File: config.mk
export PLATFORM = ihp-sg13g2
export DESIGN_NAME = truth_table_seq
export DESIGN_NICKNAME = d
export VERILOG_FILES = /design/src/rtl/truth_table_seq.sv
export SDC_FILE = /design/constraint.sdc
export NUM_CORES = 1
export LEC_CHECK = 0
export ABC_CLOCK_PERIOD_IN_PS = 1700
export BUFFER_PORTS_ARGS = -buffer_cell sg13g2_buf_2
export CAP_MARGIN = 20
export CELL_PAD_IN_SITES_DETAIL_PLACEMENT = 0
export CELL_PAD_IN_SITES_GLOBAL_PLACEMENT = 1
export CORE_AREA = 22 22 135 138
export DETAILED_ROUTE_END_ITERATION = 16
export DIE_AREA = 0 0 157 160
export PLACE_DENSITY = 0.9
export SYNTH_ARGS = -nofsm -noshare
export SYNTH_HDL_FRONTEND = slang
export SYNTH_SLANG_ARGS = --single-unit
File: constraint.sdc
create_clock -name clk -period 1.7 [get_ports clk]
set_clock_uncertainty 0.05 [all_clocks]
set_input_delay 0.34 -clock clk [delete_from_list [all_inputs] [get_ports clk]]
set_output_delay 0.34 -clock clk [all_outputs]
set_load 0.01 [all_outputs]
File: src/rtl/truth_table_seq.sv
// Truth-table sequencer/checker: sweeps all 2^N_IN input vectors of a function unit,
// samples its output after SETTLE cycles per vector and compares against a latched table.
module truth_table_seq #(
    parameter int unsigned N_IN   = 4,
    parameter int unsigned SETTLE = 2
) (
    input  logic                  clk,
    input  logic                  rst,
    input  logic                  start,
    input  logic [(1<<N_IN)-1:0]  expected,
    input  logic                  f_in,
    output logic [N_IN-1:0]       vec,
    output logic                  busy,
    output logic                  done,
    output logic                  pass,
    output logic [(1<<N_IN)-1:0]  table_out,
    output logic [N_IN:0]         mismatch_cnt,
    output logic [N_IN-1:0]       first_fail,
    output logic                  fail_valid
);

    localparam int unsigned TW = 1 << N_IN;

    typedef enum logic [1:0] {
        S_IDLE,
        S_WAIT,
        S_SAMPLE,
        S_DONE
    } state_t;

    state_t          state, state_n;
    logic [3:0]      scnt, scnt_n;
    logic [TW-1:0]   exp_l, exp_l_n;
    logic [N_IN-1:0] vec_n;
    logic            busy_n, pass_n, fail_valid_n;
    logic [TW-1:0]   table_n;
    logic [N_IN:0]   mismatch_cnt_n;
    logic [N_IN-1:0] first_fail_n;
    logic            miss;

    always_ff @(posedge clk) begin
        if (rst) begin
            state        <= S_IDLE;
            scnt         <= '0;
            exp_l        <= '0;
            vec          <= '0;
            busy         <= 1'b0;
            pass         <= 1'b0;
            table_out    <= '0;
            mismatch_cnt <= '0;
            first_fail   <= '0;
            fail_valid   <= 1'b0;
        end else begin
            state        <= state_n;
            scnt         <= scnt_n;
            exp_l        <= exp_l_n;
            vec          <= vec_n;
            busy         <= busy_n;
            pass         <= pass_n;
            table_out    <= table_n;
            mismatch_cnt <= mismatch_cnt_n;
            first_fail   <= first_fail_n;
            fail_valid   <= fail_valid_n;
        end
    end

    always_comb begin
        state_n        = state;
        scnt_n         = scnt;
        exp_l_n        = exp_l;
        vec_n          = vec;
        busy_n         = busy;
        pass_n         = pass;
        table_n        = table_out;
        mismatch_cnt_n = mismatch_cnt;
        first_fail_n   = first_fail;
        fail_valid_n   = fail_valid;
        miss           = 1'b0;

        case (state)
            S_IDLE: begin
                if (start) begin
                    vec_n          = '0;
                    exp_l_n        = expected;
                    table_n        = '0;
                    mismatch_cnt_n = '0;
                    first_fail_n   = '0;
                    fail_valid_n   = 1'b0;
                    pass_n         = 1'b0;
                    busy_n         = 1'b1;
                    scnt_n         = '0;
                    state_n        = S_WAIT;
                end
            end
            S_WAIT: begin
                scnt_n = scnt + 4'd1;
                if (scnt == 4'(SETTLE - 1)) state_n = S_SAMPLE;
            end
            S_SAMPLE: begin
                table_n[vec] = f_in;
                miss         = (f_in != exp_l[vec]);
                if (miss) begin
                    mismatch_cnt_n = mismatch_cnt + 1'b1;
                    if (!fail_valid) begin
                        first_fail_n = vec;
                        fail_valid_n = 1'b1;
                    end
                end
                // pass must include the mismatch (if any) on this final vector
                if (vec == N_IN'(TW - 1)) begin
                    state_n = S_DONE;
                    busy_n  = 1'b0;
                    pass_n  = (mismatch_cnt_n == '0);
                end else begin
                    vec_n   = vec + 1'b1;
                    scnt_n  = '0;
                    state_n = S_WAIT;
                end
            end
            S_DONE: state_n = S_IDLE;
            default: state_n = S_IDLE;
        endcase
    end

    assign done = (state == S_DONE);

endmodule

==> flow_metrics.env, run 1 <==
export IMPL_die_height_um=160
export IMPL_wl_um=11000
export IMPL_outcome="finished, final reports clean"
export IMPL_ff2ff_setup_slack_ns=0.11
export IMPL_max_cap_viol_count=0
export IMPL_first_global_vias=2905
export IMPL_core_area_sq_um=12800
export IMPL_final_hold_viol_count=0
export IMPL_dpl_hpwl_um=8820
export IMPL_timing_worst_setup_path_type="reg2reg"
export IMPL_route_vias_total=2809
export IMPL_path_clk_slew_ns=0.05
export IMPL_postSynthRegisterBits=54
export IMPL_synth_cells=360
export IMPL_antenna_left=0
export IMPL_placement_io_buffers=52
export IMPL_syn_area_per_cell_sq_um=15.6
export IMPL_syn_to_final_growth_pct=17.9
export IMPL_syn_cell_area_sq_um=5600
export IMPL_global_route_wire_length_before_repair_um=17900
export IMPL_whs_endpoint="exp_l[10]"
export IMPL_tapcell_inserted=0
export IMPL_cts_max_path_buffers=2
export IMPL_root_buffer="buf_4"
export IMPL_grt_use_total=0.0620
export IMPL_effective_utilization_at_floorplan=0.438
export IMPL_min_path_cells=3
export IMPL_rsz0062_at_grt="no"
export IMPL_cp_max_fo=7
export IMPL_cts_buffers=9
export IMPL_via_per_inst=5.76
export IMPL_antenna_found_initial=0
export IMPL_rr_startpoint="vec[2]"
export IMPL_holdCritStartpoint="expected[10]"
export IMPL_floorplan_die_width_um=157
export IMPL_grt_overflow_total=0
export IMPL_io_pins=53
export IMPL_hp_class="in2reg"
export IMPL_cp_end_kind="register"
export IMPL_total_power_mw=2.46
export IMPL_end_of_the_worst_register_to_register_path="mismatch_cnt[0]"
export IMPL_avgRoutedWirePerCell_um=22.5
export IMPL_drt_first_pass_iters=4
export IMPL_cts_repair_resized=0
export IMPL_timing_final_crit_share=0.938
export IMPL_mostFrequentLayoutCells="nand2_1 (67), dfrbpq_1 (54), tiehi (54), buf_2 (52)"
export IMPL_cellPowerDensity_nw_per_um2=373
export IMPL_fin_nets=508
export IMPL_timing_fmax_mhz=627
export IMPL_critical_path_arrival_ns=1.65
export IMPL_worst_r2r_path_depth=6
export IMPL_count_of_unique_library_cells_instantiated_by_yosys=30
export IMPL_cellLeakagePower_nw=404
export IMPL_final_common_cell="nand2_1"
export IMPL_gp_routability_congestion=0.503
export IMPL_setup_worst_path_start_class="register"
export IMPL_clock_sinks=54
export IMPL_fin_crit_ns=1.59
export IMPL_drive_gt1_frac=0.125
export IMPL_slew_at_the_pin_with_the_worst_max_slew_slack_ns=0.462
export IMPL_drc=0
export IMPL_clkLatencyLatePin_ns=0.23
export IMPL_timing_critical_path_required_ns=1.76
export IMPL_max_fanout_violation_count=0
export IMPL_cts_tree="built"
export IMPL_drtIter0Drc=155
export IMPL_pin_count_of_the_biggest_net_entering_global_routing=9
export IMPL_clock_tree_htree_level_count=3
export IMPL_slew_headroom=0.816
export IMPL_timing_final_max_slew_violations=0
export IMPL_final_setup_viol_count=0
export IMPL_yosys_warn_count=1
export IMPL_num_rows=30
export IMPL_setup_tns_final_ns=0
export IMPL_postCtsSetupRepairBufs=0
export IMPL_num_antenna_cells=0
export IMPL_ir_worst_vdd_mv=6.13
export IMPL_dieArea_sq_um=25100
export IMPL_seq_total_area_yosys=0.472
export IMPL_ctsHoldBuffers=0
==> state kept, by name (all words and copies together) (netlist names), 2 cells and up <==
register / count
exp_l: 16
table_out: 16
mismatch_cnt: 5
first_fail: 4
scnt: 4
vec: 4
state: 2
==> through the flow <==
stage	instance area (sq um)	cells	worst slack, ns	hold slack, ns	utilization
final	6610	488	0.106	0.219	0.516
after global routing	6610	488	0.0240	0.194	0.516
after global placement	6460	477	0.250	0.242	0.505
after detailed placement	6460	477	0.162	0.241	0.505
after floorplan	5990	413	0.102	0.227	-
after CTS	6610	488	0.118	0.207	0.516
==> cells by family after synthesis <==
family | after synthesis | synth area share
other | 1 | 0.00130
AO/OA/AOI/OAI | 65 | 0.114
flip-flops | 54 | 0.472
AND/OR/NAND/NOR | 183 | 0.280
multiplexers | 12 | 0.0567
buffers and inverters | 40 | 0.0628
XOR/XNOR | 5 | 0.0130
==> per-layer routing <==
layer   global-route usage  routed length [um]  up-vias
Metal5                   0                   0        -
Metal3               0.102                5010       58
Metal1                   -                   -     1515
Metal2               0.150                5690     1236
Metal4            0.000904                 278        0
==> where the power goes <==
| group | switching [mW] | internal [mW] |
|---|---|---|
| combinational | 0.137 | 0.0756 |
| clock | 0.266 | 0.199 |
| sequential | 0.0217 | 1.76 |
| total | 0.425 | 2.04 |
==> final cells by class <==
type                       count  area (sq um)
fill                         766          6190
sequential                    54          2650
clock buffer                   9           131
multi-input combinational    265          2600
timing repair buffer          94           777
inverter                      10          54.4
tie                           54           392
clock inverter                 2          10.9
==> critical path, cell delays in order, from the launching register on <==
cell	delay, ns
dfrbpq_1	0.33
mux4_1	0.32
mux4_1	0.21
xor2_1	0.17
buf_1	0.19
nand3b_1	0.12
a21oi_1	0.09
==> cells in the mapped netlist <==
library cell / count / share of area
a21o_1: 1 / 0.0023
nor4_1: 7 / 0.014
or2_1: 1 / 0.0016
buf_1: 26 / 0.034
a221oi_1: 7 / 0.018
and2_1: 6 / 0.0097
nor2b_1: 13 / 0.021
nand2_1: 67 / 0.087
and4_1: 1 / 0.0026
or4_1: 1 / 0.0026
mux2_1: 7 / 0.023
o21ai_1: 10 / 0.016
inv_1: 10 / 0.0097
xor2_1: 4 / 0.010
a22oi_1: 4 / 0.0077
or3_1: 1 / 0.0023
nor3_1: 13 / 0.021
nand4_1: 7 / 0.014
nand2b_1: 5 / 0.0081
buf_2: 2 / 0.0032
xnor2_1: 1 / 0.0026
nand3b_1: 3 / 0.0068
tiehi: 1 / 0.0013
a21oi_1: 43 / 0.070
dfrbpq_1: 54 / 0.47
and3_1: 1 / 0.0023
nand3_1: 43 / 0.070
buf_16: 2 / 0.016
mux4_1: 5 / 0.034
nor2_1: 14 / 0.018
==> how the worst max path moves through the flow <==
stage,to,slack [ns],from,depth (start not counted)
finish,mismatch_cnt[0],0.11,vec[2],6
floorplan,mismatch_cnt[2],0.10,vec[2],7
global placement,mismatch_cnt[1],0.25,vec[2],6
CTS,mismatch_cnt[0],0.12,vec[2],6
detailed placement,mismatch_cnt[0],0.16,vec[2],6
global route,mismatch_cnt[0],0.02,vec[2],6
No activity file was read; power rests on OpenSTA's default activity.
==> run 2, diff against run 1 <==
- BUFFER_PORTS_ARGS: -buffer_cell sg13g2_buf_2 -> default
- DONT_BUFFER_PORTS: default -> 1
- PLACE_DENSITY: 0.9 -> 0.84
- SETUP_SLACK_MARGIN: default -> 0.15
- SKIP_LAST_GASP: default -> 1
==> run 2 against run 1 <==
- count of clock-buffer cells in the layout is the same
- sequential share of layout area rose by 3.5 points
- clock power hardly changed
- global-route usage fell by 0.20 points
- combinational power shrank 18%
- final area down 7.9%
- wire length shrank 3.0%
- core utilization fell by 4.1 points
- non-clock buffer count fell by 61
- critical endpoint is now mismatch_cnt[2]
==> flow_metrics.env, run 2 (same netlist as run 1, synthesis figures left out) <==
export IMPL_placement_io_buffers=0
export IMPL_final_hold_viol_count=0
export IMPL_antenna_found_initial=0
export IMPL_drtIter0Drc=106
export IMPL_cp_max_fo=8
export IMPL_timing_final_max_slew_violations=0
export IMPL_io_pins=53
export IMPL_num_rows=30
export IMPL_slew_headroom=0.808
export IMPL_timing_worst_setup_path_type="reg2reg"
export IMPL_n_fill_cell=789
export IMPL_clock_sinks=54
export IMPL_timing_final_crit_share=0.896
export IMPL_dieArea_sq_um=25100
export IMPL_floorplan_die_width_um=157
export IMPL_pin_count_of_the_biggest_net_entering_global_routing=62
export IMPL_cellLeakagePower_nw=432
export IMPL_timing_fmax_mhz=656
export IMPL_cts_tree="built"
export IMPL_clkLatencyLatePin_ns=0.24
export IMPL_route_vias_total=2622
export IMPL_post_route_worst_hold_slack_ns=0.111
export IMPL_critical_path_arrival_ns=1.57
export IMPL_effective_utilization_at_floorplan=0.438
export IMPL_via_per_inst=6.14
export IMPL_tapcell_inserted=0
export IMPL_core_area_sq_um=12800
export IMPL_drt_first_pass_iters=4
export IMPL_global_route_wire_length_before_repair_um=16900
export IMPL_avgRoutedWirePerCell_um=24.9
export IMPL_dpl_cell_area_sq_um=5890
export IMPL_multiInputGateArea_sq_um=2600
export IMPL_setup_tns_final_ns=0
export IMPL_total_power_mw=2.42
export IMPL_detail_route_wirelength_metal2_um=5740
export IMPL_root_buffer="buf_4"
export IMPL_fin_area_sq_um=6080
export IMPL_die_height_um=160
export IMPL_clock_tree_htree_level_count=3
export IMPL_registers_with_the_most_flip_flops="exp_l x16, table_out x16, mismatch_cnt x5"
export IMPL_path_clk_slew_ns=0.05
export IMPL_first_global_vias=2621
export IMPL_ir_worst_vdd_mv=3.68
export IMPL_gp_routability_congestion=0.497
export IMPL_max_fanout_violation_count=0
export IMPL_seqCellArea_sq_um=2650
export IMPL_dpl_hpwl_um=8140
export IMPL_metal4RoutedLength_um=166
export IMPL_rsz0062_at_grt="yes"
export IMPL_outcome="finished, final reports clean"
export IMPL_cts_max_path_buffers=2
export IMPL_syn_to_final_growth_pct=8.62
export IMPL_grt_overflow_total=0
export IMPL_grt_use_total=0.0601
export IMPL_wl_metal3_um=4750
export IMPL_slew_at_the_pin_with_the_worst_max_slew_slack_ns=0.481
export IMPL_hp_class="in2reg"
export IMPL_antenna_left=0
export IMPL_setup_worst_path_start_class="register"
export IMPL_max_cap_viol_count=0
export IMPL_num_antenna_cells=0
export IMPL_mostFrequentLayoutCells="nand2_1 (67), tiehi (54), dfrbpq_1 (52), a21oi_1 (43), nand3_1 (43)"
export IMPL_cts_buffers=9
export IMPL_fin_nets=447
export IMPL_wl_um=10700
export IMPL_ctsHoldBuffers=0
export IMPL_drc=0
export IMPL_drive_gt1_frac=0.0328
export IMPL_timing_critical_path_required_ns=1.75
export IMPL_final_setup_viol_count=0
export IMPL_cp_end_kind="register"
export IMPL_cellPowerDensity_nw_per_um2=398
export IMPL_fin_crit_ns=1.52
export IMPL_final_common_cell="nand2_1"
run 2: worst paths after layout:
| kind | start | endpoint | slack [ns] | cells past startpoint |
|---|---|---|---|---|
| hold reg to reg | exp_l[9] | exp_l[9] | 0.25 | 2 |
| setup / recovery | vec[2] | mismatch_cnt[2] | 0.18 | 5 |
| hold / removal | rst | state[0] | 0.11 | 1 |
| setup reg to reg | vec[2] | mismatch_cnt[2] | 0.18 | 5 |
run 2: per-stage QoR:
step / setup WS, ns / instances / util
2_1_floorplan: 0.153 / 413 / -
3_3_place_gp: 0.203 / 411 / 0.461
3_5_place_dp: 0.161 / 411 / 0.461
4_1_cts: 0.206 / 424 / 0.473
5_1_grt: 0.129 / 427 / 0.476
6_report: 0.176 / 427 / 0.476
run 2: area by class of cell:
| type | count | share of cell area |
|---|---|---|
| clock buffer | 9 | 0.0215 |
| clock inverter | 2 | 0.00179 |
| inverter | 10 | 0.00895 |
| multi-input combinational | 265 | 0.427 |
| sequential | 54 | 0.435 |
| tie | 54 | 0.0644 |
| timing repair buffer | 33 | 0.0412 |
run 2: power by group:
group          switching (mW)  internal, mW  total, mW
combinational           0.112        0.0624      0.175
sequential             0.0211          1.76       1.78
clock                   0.266         0.199      0.465
total                   0.399          2.02       2.42
run 2: what timing repair did:
item | CTS | global route
resized for setup | 0 | 2
setup buffers | 2 | 3
endpoints found under the setup margin | 2 | 6
pin swaps | 1 | 4
run 2: per-layer routing:
layer   share of wire  track usage
Metal2           0.54        0.149
Metal3           0.45       0.0964
Metal4          0.016     0.000181
Metal5              0            0
run 2: worst max-delay path: stages (launching register included):
cell and delay, ns:
dfrbpq_2 0.30, mux4_1 0.29, mux4_1 0.22, xor2_1 0.21, nand4_1 0.16, a221oi_1 0.17
==> run 3, diff against run 2 <==
--- a/constraint.sdc
+++ b/constraint.sdc
@@ -4,2 +4,2 @@
 set_output_delay 0.34 -clock clk [all_outputs]
-set_load 0.01 [all_outputs]
+set_load 0.005 [all_outputs]
==> run 3 against run 2 <==
- combinational power shrank 3%
- sequential cell count did not move
- highest routed layer unchanged
- die area stayed put
- core utilization barely moved
==> flow_metrics.env, run 3 (same netlist as run 1, synthesis figures left out) <==
export IMPL_outcome="finished, final reports clean"
export IMPL_setup_worst_path_start_class="register"
export IMPL_min_path_cells=1
export IMPL_final_hold_viol_count=0
export IMPL_drc=0
export IMPL_critical_path_arrival_ns=1.56
export IMPL_gp_routability_congestion=0.494
export IMPL_antenna_found_initial=0
export IMPL_placement_io_buffers=0
export IMPL_wl_um=10900
export IMPL_hp_class="in2reg"
export IMPL_final_critical_path_setup_slack_ns=0.205
export IMPL_max_cap_viol_count=0
export IMPL_drt_first_pass_iters=4
export IMPL_num_rows=30
export IMPL_num_antenna_cells=0
export IMPL_metal4RoutedLength_um=305
export IMPL_syn_to_final_growth_pct=8.58
export IMPL_cp_max_fo=8
export IMPL_global_route_wire_length_before_repair_um=16900
export IMPL_clock_sinks=54
export IMPL_timing_fmax_mhz=669
export IMPL_effective_utilization_at_floorplan=0.438
export IMPL_pin_count_of_the_biggest_net_entering_global_routing=62
export IMPL_worst_r2r_path_depth=6
export IMPL_io_pins=53
export IMPL_timing_final_max_slew_violations=0
export IMPL_clkLatencyLatePin_ns=0.25
export IMPL_holdCritStartpoint="rst"
export IMPL_slew_at_the_pin_with_the_worst_max_slew_slack_ns=0.483
export IMPL_final_setup_viol_count=0
export IMPL_clock_tree_htree_level_count=3
export IMPL_final_common_cell="nand2_1"
export IMPL_avgRoutedWirePerCell_um=25.5
export IMPL_die_height_um=160
export IMPL_wl_metal3_um=4750
export IMPL_grt_overflow_total=0
export IMPL_total_power_mw=2.47
export IMPL_timing_worst_setup_path_type="reg2reg"
export IMPL_timing_final_crit_share=0.879
export IMPL_cts_tree="built"
export IMPL_grt_use_total=0.0607
export IMPL_crit_path_start="vec[2]"
export IMPL_detail_route_wirelength_metal2_um=5820
export IMPL_core_area_sq_um=12800
export IMPL_cellPowerDensity_nw_per_um2=407
export IMPL_dieArea_sq_um=25100
export IMPL_cts_buffers=9
export IMPL_drive_gt1_frac=0.0304
export IMPL_timing_critical_path_required_ns=1.76
export IMPL_dpl_hpwl_um=8410
export IMPL_rsz0062_at_grt="no"
export IMPL_path_clk_slew_ns=0.06
export IMPL_slew_headroom=0.807
export IMPL_whs_endpoint="mismatch_cnt[0]"
export IMPL_rr_startpoint="vec[2]"
export IMPL_ctsHoldBuffers=0
export IMPL_end_of_the_worst_register_to_register_path="mismatch_cnt[2]"
export IMPL_layout_cells_non_filler=427
export IMPL_root_buffer="buf_4"
export IMPL_ir_worst_vdd_mv=4.08
export IMPL_via_per_inst=6.05
export IMPL_max_fanout_violation_count=0
export IMPL_antenna_left=0
export IMPL_dp_cells=410
export IMPL_fin_crit_ns=1.49
export IMPL_tapcell_inserted=0
export IMPL_cts_max_path_buffers=2
export IMPL_ff2ff_setup_slack_ns=0.21
export IMPL_registers_with_the_most_flip_flops="exp_l x16, table_out x16, mismatch_cnt x5"
export IMPL_place_ws_ns=0.154
export IMPL_fin_nets=442
export IMPL_setup_tns_final_ns=0
export IMPL_cp_end_kind="register"
export IMPL_mostFrequentLayoutCells="nand2_1 (67), tiehi (54), dfrbpq_1 (52), a21oi_1 (43), nand3_1 (43)"
export IMPL_drtIter0Drc=136
export IMPL_cellLeakagePower_nw=436
export IMPL_first_global_vias=2587
export IMPL_route_vias_total=2584
export IMPL_floorplan_die_width_um=157
==> run 3: cell types whose count changed in the layout (fill, tap and decap cells not counted) <==
cell,previous run,this run
buf_1,30,31
buf_2,2,1
==> run 3: layer usage <==
metal | vias to the layer above | global-route usage | share of wire
Metal2 | 1152 | 0.158 | 0.54
Metal3 | 50 | 0.0917 | 0.44
Metal1 | 1382 | - | -
Metal4 | 0 | 0.000543 | 0.028
Metal5 | - | 0 | 0
==> run 3: timing repair <==
item	4_1_cts	5_1_grt
setup buffers	0	1
hold endpoints to repair	0	0
endpoints found under the setup margin	1	5
pin swaps	1	1
resized for setup	0	1
cloned	0	0
==> run 3: worst max-delay path by stage <==
| stage | end | slack [ns] | cells past startpoint |
|---|---|---|---|
| floorplan | mismatch_cnt[2] | 0.17 | 7 |
| global placement | mismatch_cnt[3] | 0.22 | 6 |
| detailed placement | mismatch_cnt[2] | 0.15 | 5 |
| CTS | mismatch_cnt[2] | 0.15 | 5 |
| global route | mismatch_cnt[3] | 0.14 | 7 |
| finish | mismatch_cnt[2] | 0.21 | 6 |
==> run 3: critical path, cell delays in order, from the launching register on <==
cell and delay [ns]:
dfrbpq_2 0.28, mux4_1 0.29, mux4_1 0.23, xor2_1 0.12, buf_2 0.13, nand4_1 0.11
a221oi_1 0.16
==> run 3: final cells by class <==
class	instances	area, sq um
Tie cell	54	392
Timing Repair Buffer	28	212
Clock buffer	14	167
Multi-Input combinational cell	265	2600
Clock inverter	2	10.9
Fill cell	770	6710
Sequential cell	54	2650
Inverter	10	54.4
==> run 3: stage by stage <==
stage | hold slack [ns] | util | area (sq um)
after floorplan | 0.227 | - | 5990
after global placement | 0.240 | 0.461 | 5890
after detailed placement | 0.241 | 0.461 | 5890
after CTS | 0.120 | 0.475 | 6070
after global routing | 0.0891 | 0.475 | 6080
final | 0.0961 | 0.475 | 6080
==> run 3: power breakdown <==
group	internal [mW]	switching, mW	total [mW]
clock network	0.232	0.289	0.521
logic	0.0584	0.111	0.169
registers	1.76	0.0217	1.78
total	2.05	0.421	2.47
